File: src/rtl/delay_tap_calib_ctrl.sv
// Calibration controller for the tap-selectable self-timed delay line: launches 2-phase
// requests, times the synchronised return toggle and steps tap_sel until the target is met.
module delay_tap_calib_ctrl #(
  parameter int TAP_W       = 4,
  parameter int CNT_W       = 8,
  parameter int SYNC_STAGES = 2,
  parameter int SETTLE      = 4,
  parameter int TIMEOUT     = 255
) (
  input  logic             clk,
  input  logic             rstn,
  input  logic             start,
  input  logic [CNT_W-1:0] target_cycles,
  output logic [TAP_W-1:0] tap_sel,
  output logic             req_out,
  input  logic             ack_in,
  output logic             busy,
  output logic             done,
  output logic [1:0]       status,
  output logic [CNT_W-1:0] measured
);

  typedef enum logic [2:0] {
    S_IDLE, S_LAUNCH, S_WAIT, S_EVAL, S_SETTLE, S_FINISH, S_ERROR
  } state_t;

  localparam logic [1:0]       ST_OK       = 2'b00;
  localparam logic [1:0]       ST_SAT      = 2'b01;
  localparam logic [1:0]       ST_TIMEOUT  = 2'b10;
  localparam logic [CNT_W-1:0] SETTLE_LAST = CNT_W'(SETTLE - 1);
  localparam logic [CNT_W-1:0] CNT_LIMIT   = CNT_W'(TIMEOUT);
  localparam logic [TAP_W-1:0] TAP_MAX     = '1;

  state_t                 r_state;
  state_t                 w_next;
  logic [SYNC_STAGES-1:0] r_sync;
  logic [CNT_W-1:0]       r_cnt;
  logic [CNT_W-1:0]       r_target;
  logic [CNT_W-1:0]       r_measured;
  logic [TAP_W-1:0]       r_tap;
  logic                   r_req;
  logic                   r_busy;
  logic                   r_done;
  logic [1:0]             r_status;
  logic                   w_ack_match;
  logic                   w_pass;
  logic                   w_tap_max;

  // The trial is complete once the synchronised return phase catches up with the request phase.
  assign w_ack_match = (r_sync[SYNC_STAGES-1] == r_req);
  assign w_pass      = (r_measured >= r_target);
  assign w_tap_max   = (r_tap == TAP_MAX);

  always_ff @(posedge clk) begin
    if (!rstn) begin
      r_state <= S_IDLE;
      r_sync  <= '0;
    end else begin
      // NOTE: registers take non-blocking assignments so every flop samples pre-edge values.
      r_state <= w_next;
      r_sync  <= {r_sync[SYNC_STAGES-2:0], ack_in};
    end
  end

  always_comb begin
    // NOTE: default assigned first so no branch leaves w_next unassigned and infers a latch.
    w_next = r_state;
    unique case (r_state)
      S_IDLE:   if (start) w_next = S_SETTLE;
      S_SETTLE: if (r_cnt == SETTLE_LAST) w_next = S_LAUNCH;
      S_LAUNCH: w_next = S_WAIT;
      S_WAIT: begin
        if (w_ack_match)             w_next = S_EVAL;
        else if (r_cnt == CNT_LIMIT) w_next = S_ERROR;
      end
      S_EVAL:   w_next = (w_pass || w_tap_max) ? S_FINISH : S_SETTLE;
      S_FINISH: w_next = S_IDLE;
      S_ERROR:  w_next = S_ERROR;
      default:  w_next = S_IDLE;
    endcase
  end

  always_ff @(posedge clk) begin
    if (!rstn) begin
      r_cnt      <= '0;
      r_target   <= '0;
      r_measured <= '0;
      r_tap      <= '0;
      r_req      <= 1'b0;
      r_busy     <= 1'b0;
      r_done     <= 1'b0;
      r_status   <= ST_OK;
    end else begin
      r_done <= 1'b0;
      unique case (r_state)
        S_IDLE: begin
          if (start) begin
            r_target <= target_cycles;
            r_tap    <= '0;
            r_busy   <= 1'b1;
            r_status <= ST_OK;
            r_cnt    <= '0;
          end
        end
        S_SETTLE: r_cnt <= r_cnt + CNT_W'(1);
        S_LAUNCH: begin
          r_req <= ~r_req;
          r_cnt <= '0;
        end
        S_WAIT: begin
          if (w_ack_match) begin
            r_measured <= r_cnt;
          end else if (r_cnt == CNT_LIMIT) begin
            // Phase alignment with the line is lost here; only reset recovers.
            r_measured <= r_cnt;
            r_status   <= ST_TIMEOUT;
            r_busy     <= 1'b0;
            r_done     <= 1'b1;
          end else begin
            r_cnt <= r_cnt + CNT_W'(1);
          end
        end
        S_EVAL: begin
          if (w_pass || w_tap_max) begin
            r_status <= w_pass ? ST_OK : ST_SAT;
            r_busy   <= 1'b0;
            r_done   <= 1'b1;
          end else begin
            r_tap <= r_tap + TAP_W'(1);
            r_cnt <= '0;
          end
        end
        default: ;
      endcase
    end
  end

  assign tap_sel  = r_tap;
  assign req_out  = r_req;
  assign busy     = r_busy;
  assign done     = r_done;
  assign status   = r_status;
  assign measured = r_measured;

endmodule

File: config.mk
export PLATFORM = ihp-sg13g2
export DESIGN_NAME = delay_tap_calib_ctrl
export DESIGN_NICKNAME = d
export VERILOG_FILES = /design/src/rtl/delay_tap_calib_ctrl.sv
export SDC_FILE = /design/constraint.sdc
export NUM_CORES = 1
export LEC_CHECK = 0
export ABC_AREA = 1
export BUFFER_PORTS_ARGS = -buffer_cell sg13g2_buf_4
export CAP_MARGIN = 20
export CORE_UTILIZATION = 52
export CTS_CLUSTER_DIAMETER = 50
export DETAILED_ROUTE_END_ITERATION = 16
export PLACE_DENSITY = 0.74
export SKIP_CTS_REPAIR_TIMING = 1
export SLEW_MARGIN = 20
export SYNTH_ARGS = -nofsm -noshare
export SYNTH_HDL_FRONTEND = slang
export SYNTH_SLANG_ARGS = --single-unit
File: constraint.sdc
create_clock -name clk -period 1.2 [get_ports clk]
set_input_delay 0 -clock clk [delete_from_list [all_inputs] [get_ports clk]]
set_output_delay 0 -clock clk [all_outputs]
set_load 0.01 [all_outputs]
==> results.toml, run 1 <==
[outcome]
outcome = "finished, violations left"
violations = "negative setup slack"

[critical_path]
start_kind = "register"
crit_path_cell_trace = "nand2_2 -> nor2_2 -> nand2_2 -> nor2_2 -> nand2_2 -> nor2_2 -> nand2_2 -> nor2_2 -> buf_1 -> nor2_2 -> buf_2 -> buf_1 -> a21oi_1"
slowest_delay_ns = 0.19
cp_slowest_cell = "dfrbpq_2"
crit_cells = 13
worstSetupPathType = "reg -> reg"
cp_max_fo = 3
worstRegToRegCells = 13
required_ns = 1.30
critical_path.top_delay_family = "simple AND/OR/NAND/NOR gates"
critPathMostFrequentCell = "nor2_2"
end_kind = "register"
crit_buf_inv = 3
worstPathArrival_ns = 1.36

[synth]
synth-seq-cells = 38
ys_types = 26
yosysWarnings = 1
synthesis.area_um2 = 3780
postSynthAreaPerCell_um2 = 14.2
ys_seq_area_frac = 0.493
synthCells = 266

[clocking]
numCtsBuffers = 9
clock-sinks = 38
root_buffer = "buf_4"
cts_tree = "done"
cts.clk_slew.worst_paths_ns = 0.04
h-tree-depth = 3
cts_buffer_depth = 2
insertion_delay_ns = 0.22

[placement]
place_inst = 358
place_congestion = 0.452
place_hpwl_um = 4900
port_buffers = 28
placed_cell_area_um2 = 4630

[power_and_ir_drop]
pwr-share-clk = 0.136
power_frac_comb = 0.334
power_density_nw_per_um2 = 798
swShare = 0.280
sequentialPowerShare = 0.530
power_switching_w = 0.00117
power.internal_w = 0.00299
leakage_nw = 147
peakVddDrop_mv = 6.51

[cells_and_area]
area.growth.synth_to_final_pct = 37.9
nFillCells = 357
final_cell_mix = "41 x buf_1, 39 x buf_4, 38 x tiehi"
antenna_cells = 0
layout-drive-gt1-share = 0.270
fin_cells = 392
nets = 404
mostFrequentLayoutCell = "buf_1"
final_area_um2 = 5210

[sta]
fin_crit_ns = 1.26
timing.final.ws_setup_ns = -0.0555
hold_viol = 0
slew_violations = 0
slew_headroom = 0.916
finalSetupTns_ns = -0.721
fanout_violations = 0
max_freq_mhz = 796
setup_viol = 20
tightestPinTransition_ns = 0.210
finalClockSkew_ns = 0.00507
rsz0062_at_grt = "true"
period_share = 1.05

[grt]
grt_pass1_wl_um = 10400
grt_overflow_total = 0
grt_use_total = 0.0639
antenna_found_initial = 0
grt_max_degree = 9
grt_pass1_vias = 1882

[detailed_routing]
vias_per_cell = 4.95
wl_per_cell_um = 17.1
drtIter0Drc = 100
first_pass_iters = 4
drc_errors = 0
vias = 1939
postRouteAntennaNets = 0
drt-total-wl_um = 6720

[floorplan]
die_area_um2 = 14500
core_um2 = 7070
die_y_um = 120
start_util = 0.535
nWellTaps = 0
io_pins = 29
fp.dieW_um = 120
rows = 22

[job]
maxCapViolations = 0

[min_path]
holdPathStages = 3
hp-class = "in -> reg"
==> flip-flops by register name, indices dropped and copies added, names as in the netlist <==
name	cells
r_sync	2
r_state	3
tap_sel	4
measured	8
r_cnt	8
busy	1
r_target	8
status	2
done	1
req_out	1
==> per-stage QoR <==
step | util | total power, W | setup WS (ns) | hold WS [ns]
after detailed placement | 0.655 | 0.00329 | -0.109 | 0.152
after global placement | 0.655 | 0.00326 | -0.0250 | 0.148
final | 0.738 | 0.00416 | -0.0555 | 0.0593
after global routing | 0.738 | 0.00442 | -0.180 | 0.0664
after floorplan | - | 0.00294 | 0.0135 | 0.0831
after CTS | 0.675 | 0.00386 | -0.123 | -0.0905
==> power groups by stage <==
stage	clock [W]	combinational [W]	sequential [W]
after floorplan	0	0.000732	0.00220
after global placement	0	0.00106	0.00220
after detailed placement	0	0.00109	0.00221
after CTS	0.000584	0.00109	0.00218
after global routing	0.000639	0.00155	0.00223
final	0.000565	0.00139	0.00220
==> cell type report <==
type / instances / area (µm²) / area share
clock buffers: 9 / 131 / 0.0251
clock inverters: 2 / 10.9 / 0.00209
tie cells: 38 / 276 / 0.0529
multi-input cells: 177 / 1670 / 0.321
inverters: 40 / 236 / 0.0453
flip-flops and latches: 38 / 1880 / 0.360
repair buffers: 88 / 1010 / 0.194
==> metal layers <==
metal	wire (µm)	track usage	vias up
Metal4	156	0	0
Metal3	2790	0.100	30
Metal5	0	0	-
Metal1	-	-	1099
Metal2	3770	0.163	810
==> cell usage after synthesis, drive strengths merged <==
cell / instances / share of area
nor3: 5 / 0.014
nand3: 18 / 0.043
nand2: 52 / 0.11
buf: 10 / 0.032
o21ai: 18 / 0.043
nor2: 24 / 0.051
a22oi: 6 / 0.017
a21oi: 35 / 0.088
a21o: 1 / 0.0034
nor4: 1 / 0.0029
inv: 40 / 0.060
dfrbpq: 38 / 0.49
nor2b: 8 / 0.019
nand2b: 6 / 0.014
xor2: 1 / 0.0038
nand4: 1 / 0.0029
nand3b: 1 / 0.0034
tiehi: 1 / 0.0019
==> tightest hold or removal path, delay by kind of cell <==
family,cells,cell delay (ns)
buffers and inverters,2,0.19
AO/OA/AOI/OAI,1,0.05
==> worst paths after layout <==
check / from / end / slack, ns
max: r_cnt[0] / measured[4] / -0.06
min: rstn / r_cnt[6] / 0.06
max reg2reg: r_cnt[0] / measured[4] / -0.06
min reg2reg: r_sync[0] / r_sync[1] / 0.27
==> logic make-up (layout without fill, tap and decap cells) <==
family                 Yosys count  count (layout)  share of synthesized area
other                            1              38                    0.00192
XOR/XNOR                         1               1                    0.00384
AND/OR/NAND/NOR                116             116                      0.257
flip-flops                      38              38                      0.493
buffers and inverters           50             139                     0.0917
AO/OA/AOI/OAI                   60              60                      0.152
Note: power is estimated with default switching activity, not from simulation.
==> run 2: changes to the inputs <==
--- a/config.mk
+++ b/config.mk
@@ -8,6 +8,7 @@
 export ABC_AREA = 1
 export BUFFER_PORTS_ARGS = -buffer_cell sg13g2_buf_4
 export CAP_MARGIN = 20
+export CORE_MARGIN = 30
 export CORE_UTILIZATION = 52
 export CTS_CLUSTER_DIAMETER = 50
 export DETAILED_ROUTE_END_ITERATION = 16
==> run 2 against run 1 <==
Net effect:
- the run ends with negative hold slack, negative setup slack unresolved
- largest cell class unchanged
- combinational power fell by 4%
- sequential power about the same
- clock skew grew 0.0015 ns
- critical path depth increased by 3
- largest power group unchanged
==> results.toml, run 2 (synthesis results as in run 1) <==
[detailed_routing]
wl_metal3_um = 2880
wl_per_cell_um = 18.4
dr_wl_metal4_um = 172
drc_errors = 0
vias = 1906
first_pass_iters = 4
drt-total-wl_um = 7000
postRouteAntennaNets = 0
drt-metal2-wl_um = 3950
drtIter0Drc = 87
vias_per_cell = 5.02

[outcome]
violations = "negative hold slack, negative setup slack"
outcome = "finished, violations left"

[sta]
fanout_violations = 0
period_share = 1.01
setup_viol = 8
finalSetupTns_ns = -0.0580
fin_crit_ns = 1.21
slew_headroom = 0.919
max_freq_mhz = 825
whs_ns = -0.00638
tightestPinTransition_ns = 0.204
finalClockSkew_ns = 0.00661
timing.final.ws_setup_ns = -0.0127
hold_viol = 1
rsz0062_at_grt = "true"
slew_violations = 0

[critical_path]
crit_buf_inv = 2
worstPathArrival_ns = 1.32
worstSetupPathType = "reg -> reg"
cp_max_fo = 8
end_kind = "register"
slowest_delay_ns = 0.19
start_kind = "register"
critical_path.top_delay_family = "simple AND/OR/NAND/NOR gates"
required_ns = 1.30
crit_path_cell_trace = "inv_2 -> nor2_1 -> nor2_2 -> nand2_2 -> nand2_2 -> nand2_2 -> nand2_2 -> nand2_2 -> nand2_2 -> nand3_1 -> nand2_2 -> nand2_2 -> buf_8 -> nand2_2 -> nand2_2 -> nor2_2"
reg2reg_to = "r_cnt[2]"
critPathMostFrequentCell = "nand2_2"
rrSetupSlack_ns = -0.01
cp_slowest_cell = "dfrbpq_2"
r2r_start = "measured[2]"
worstRegToRegCells = 16

[floorplan]
core_um2 = 7070
fp.dieW_um = 145
io_pins = 29
nWellTaps = 0
start_util = 0.535
die_area_um2 = 21100
rows = 22
die_y_um = 145

[clocking]
clock-sinks = 38
root_buffer = "buf_4"
cts.clk_slew.worst_paths_ns = 0.04
numCtsBuffers = 9
insertion_delay_ns = 0.22
h-tree-depth = 3
cts_tree = "done"
cts_buffer_depth = 2

[grt]
grt_use_total = 0.0429
grt_max_degree = 9
grt_pass1_wl_um = 10500
antenna_found_initial = 0
grt_pass1_vias = 1821
grt_overflow_total = 0

[cells_and_area]
final_area_um2 = 5140
nets = 392
area.growth.synth_to_final_pct = 36.0
antenna_cells = 0
layout-drive-gt1-share = 0.284
final_cell_mix = "38 x tiehi, 38 x buf_4, 35 x inv_1"

[power_and_ir_drop]
leakage_nw = 151
power_density_nw_per_um2 = 801
peakVddDrop_mv = 5.99
power_w = 0.00412

[placement]
placed_cell_area_um2 = 4570
dp_slack_ns = -0.0227
place_congestion = 0.496
place_hpwl_um = 5170
port_buffers = 28

[min_path]
hp-class = "in -> reg"
holdPathStages = 3
whs_endpoint = "r_target[0]"
hp-start = "target_cycles[0]"

[job]
maxCapViolations = 0
-- run 2: changes by cell type in the layout (fill, tap and decap cells not counted) --
| cell | delta |
|---|---|
| buf_8 | +1 |
| nand2_2 | +3 |
| inv_1 | -1 |
| buf_1 | -12 |
| nand2_1 | -3 |
| nor2_2 | -2 |
| inv_2 | +1 |
| nor2_1 | +2 |
| buf_4 | -1 |
-- run 2: worst max-delay path by stage --
stage	startpoint	to	depth (start not counted)
2_1_floorplan	r_cnt[1]	r_cnt[4]	14
3_5_place_dp	measured[2]	tap_sel[0]	14
6_report	measured[2]	r_cnt[2]	16
3_3_place_gp	r_cnt[1]	r_cnt[3]	14
4_1_cts	measured[2]	tap_sel[0]	14
5_1_grt	r_cnt[1]	r_cnt[7]	13
-- run 2: worst min-delay path: stages --
cell and delay, ns:
buf_4 0.06, o21ai_1 0.08, a21oi_1 0.04
-- run 2: metrics by stage --
step                      utilization  cells
after detailed placement        0.646    351
after floorplan                     -    303
after CTS                       0.666    362
after global placement          0.646    351
after global routing            0.727    380
final                           0.727    380
-- run 2: area by class of cell --
type / count / area [µm²]
fillers: 350 / 1930
flip-flops and latches: 38 / 1880
multi-input cells: 177 / 1670
repair buffers: 76 / 933
tie cells: 38 / 276
inverters: 40 / 238
clock buffers: 9 / 131
clock inverters: 2 / 10.9
-- run 2: power breakdown --
group | switching, W | internal (W) | total [W]
clock network | 0.000290 | 0.000280 | 0.000570
logic | 0.000746 | 0.000590 | 0.00134
registers | 0.000125 | 0.00209 | 0.00221
total | 0.00116 | 0.00295 | 0.00412
-- run 2: layer usage --
| layer | GRT usage | vias up | part of all wire |
|---|---|---|---|
| Metal4 | 0 | 0 | 0.025 |
| Metal1 | - | 1076 | - |
| Metal2 | 0.110 | 794 | 0.56 |
| Metal3 | 0.0665 | 36 | 0.41 |
| Metal5 | 0 | - | 0 |
==> run 3: changes to the inputs <==
--- a/config.mk
+++ b/config.mk
@@ -9,10 +9,11 @@
 export BUFFER_PORTS_ARGS = -buffer_cell sg13g2_buf_4
 export CAP_MARGIN = 20
 export CORE_MARGIN = 30
-export CORE_UTILIZATION = 52
+export CORE_UTILIZATION = 53
+export CTS_BUF_LIST = sg13g2_buf_8
 export CTS_CLUSTER_DIAMETER = 50
 export DETAILED_ROUTE_END_ITERATION = 16
-export PLACE_DENSITY = 0.74
+export PLACE_DENSITY = 0.76
 export SKIP_CTS_REPAIR_TIMING = 1
 export SLEW_MARGIN = 20
 export SYNTH_ARGS = -nofsm -noshare
==> run 3 against run 2 <==
Net effect:
- the run ends with negative setup slack unresolved
- fmax increased by 0.26%
- non-clock buffer count down 6
- register-to-register slack is essentially flat
- largest power group unchanged
- highest routed layer unchanged
==> results.toml, run 3 (synthesis results as in run 1) <==
[detailed_routing]
drc_errors = 0
first_pass_iters = 4
wl_per_cell_um = 19.2
vias_per_cell = 5.09
postRouteAntennaNets = 0
drtIter0Drc = 155
drt-metal2-wl_um = 4110
dr_wl_metal4_um = 378
wl_metal3_um = 2690
routed.top_layer = "Metal4"
drt-total-wl_um = 7180
vias = 1905

[clocking]
root_buffer = "buf_8"
cts.clk_slew.worst_paths_ns = 0.03
h-tree-depth = 3
cts_buffer_depth = 2
cts_tree = "done"
numCtsBuffers = 9
clock-sinks = 38
insertion_delay_ns = 0.17

[grt]
grt_pass1_wl_um = 11200
antenna_found_initial = 0
grt_use_total = 0.0459
grt_max_degree = 9
grt_pass1_vias = 1907
grt_overflow_total = 0

[floorplan]
start_util = 0.541
core_um2 = 6990
die_y_um = 144
io_pins = 29
nWellTaps = 0
die_area_um2 = 20900
fp.dieW_um = 144
rows = 22

[placement]
place_hpwl_um = 5520
place_congestion = 0.496
place_inst = 356
port_buffers = 28

[power_and_ir_drop]
power_density_nw_per_um2 = 861
peakVddDrop_mv = 5.12
power_w = 0.00441
leakage_nw = 148

[sta]
fanout_violations = 0
timing.final.ws_setup_ns = -0.00957
rsz0062_at_grt = "true"
slew_headroom = 0.911
setup_viol = 1
max_freq_mhz = 827
period_share = 1.01
slew_violations = 0
hold_viol = 0
finalClockSkew_ns = 0.00219
tightestPinTransition_ns = 0.222
fin_crit_ns = 1.21

[job]
maxCapViolations = 0

[cells_and_area]
final_cell_mix = "38 x tiehi, 34 x inv_1, 31 x dfrbpq_1"
nets = 386
antenna_cells = 0
mostFrequentLayoutCell = "tiehi"
area.growth.synth_to_final_pct = 35.6
layout-drive-gt1-share = 0.302
fin_cells = 374

[min_path]
hp-start = "rstn"
hp-class = "in -> reg"

[critical_path]
end_kind = "register"
start_kind = "register"
worstSetupPathType = "reg -> reg"
worstPathArrival_ns = 1.25
cp_max_fo = 4
r2r_start = "r_cnt[1]"
worstSetupStartpoint = "r_cnt[1]"
required_ns = 1.24

[outcome]
violations = "negative setup slack"
outcome = "finished, violations left"
==> run 3: changes by cell type in the layout (fill, tap and decap cells not counted), sizes merged <==
cell	change
buf	+1
dlygate4sd3	-7
==> run 3: layout make-up <==
class	instances	area, µm²
multi-input cells	177	1700
flip-flops and latches	38	1870
inverters	40	240
tie cells	38	276
fillers	337	1860
clock inverters	2	10.9
clock buffers	9	212
repair buffers	70	813
==> run 3: layer usage <==
layer,GRT usage,vias to the layer above
Metal5,0,-
Metal1,-,1064
Metal4,0.00191,0
Metal3,0.0656,51
Metal2,0.123,790
==> run 3: through the flow <==
stage / setup WS (ns) / instance area, µm² / TNS, ns / hold slack (ns) / utilization
2_1_floorplan: 0.0135 / 4050 / 0 / 0.0831 / -
3_3_place_gp: 0.0326 / 4610 / 0 / 0.148 / 0.661
3_5_place_dp: -0.0352 / 4610 / -0.196 / 0.156 / 0.661
4_1_cts: -0.0486 / 4840 / -0.334 / -0.0264 / 0.692
5_1_grt: -0.121 / 5120 / -1.22 / 0.00430 / 0.734
6_report: -0.00957 / 5120 / -0.00957 / 0.00735 / 0.734
==> run 3: path summary, 6_finish.rpt <==
check	end	slack, ns	cells past startpoint
setup / recovery	measured[0]	-0.01	12
hold reg to reg	r_sync[1]	0.26	2
setup reg to reg	measured[0]	-0.01	12
hold / removal	measured[3]	0.007	3
==> run 3: where the power goes <==
group          switching [W]  internal [W]
sequential          0.000131       0.00209
combinational       0.000739      0.000575
clock               0.000320      0.000554
total                0.00119       0.00322
==> run 3: critical path, cell delays in order, from the launching register on <==
cell	delay (ns)
dfrbpq_2	0.18
nand2_2	0.06
nor2_2	0.07
nand2_2	0.06
nor2_2	0.07
nand2_2	0.06
nor2_2	0.07
nand2_2	0.07
nor2_2	0.08
nor2_2	0.08
buf_2	0.11
o21ai_1	0.11
a21oi_1	0.06
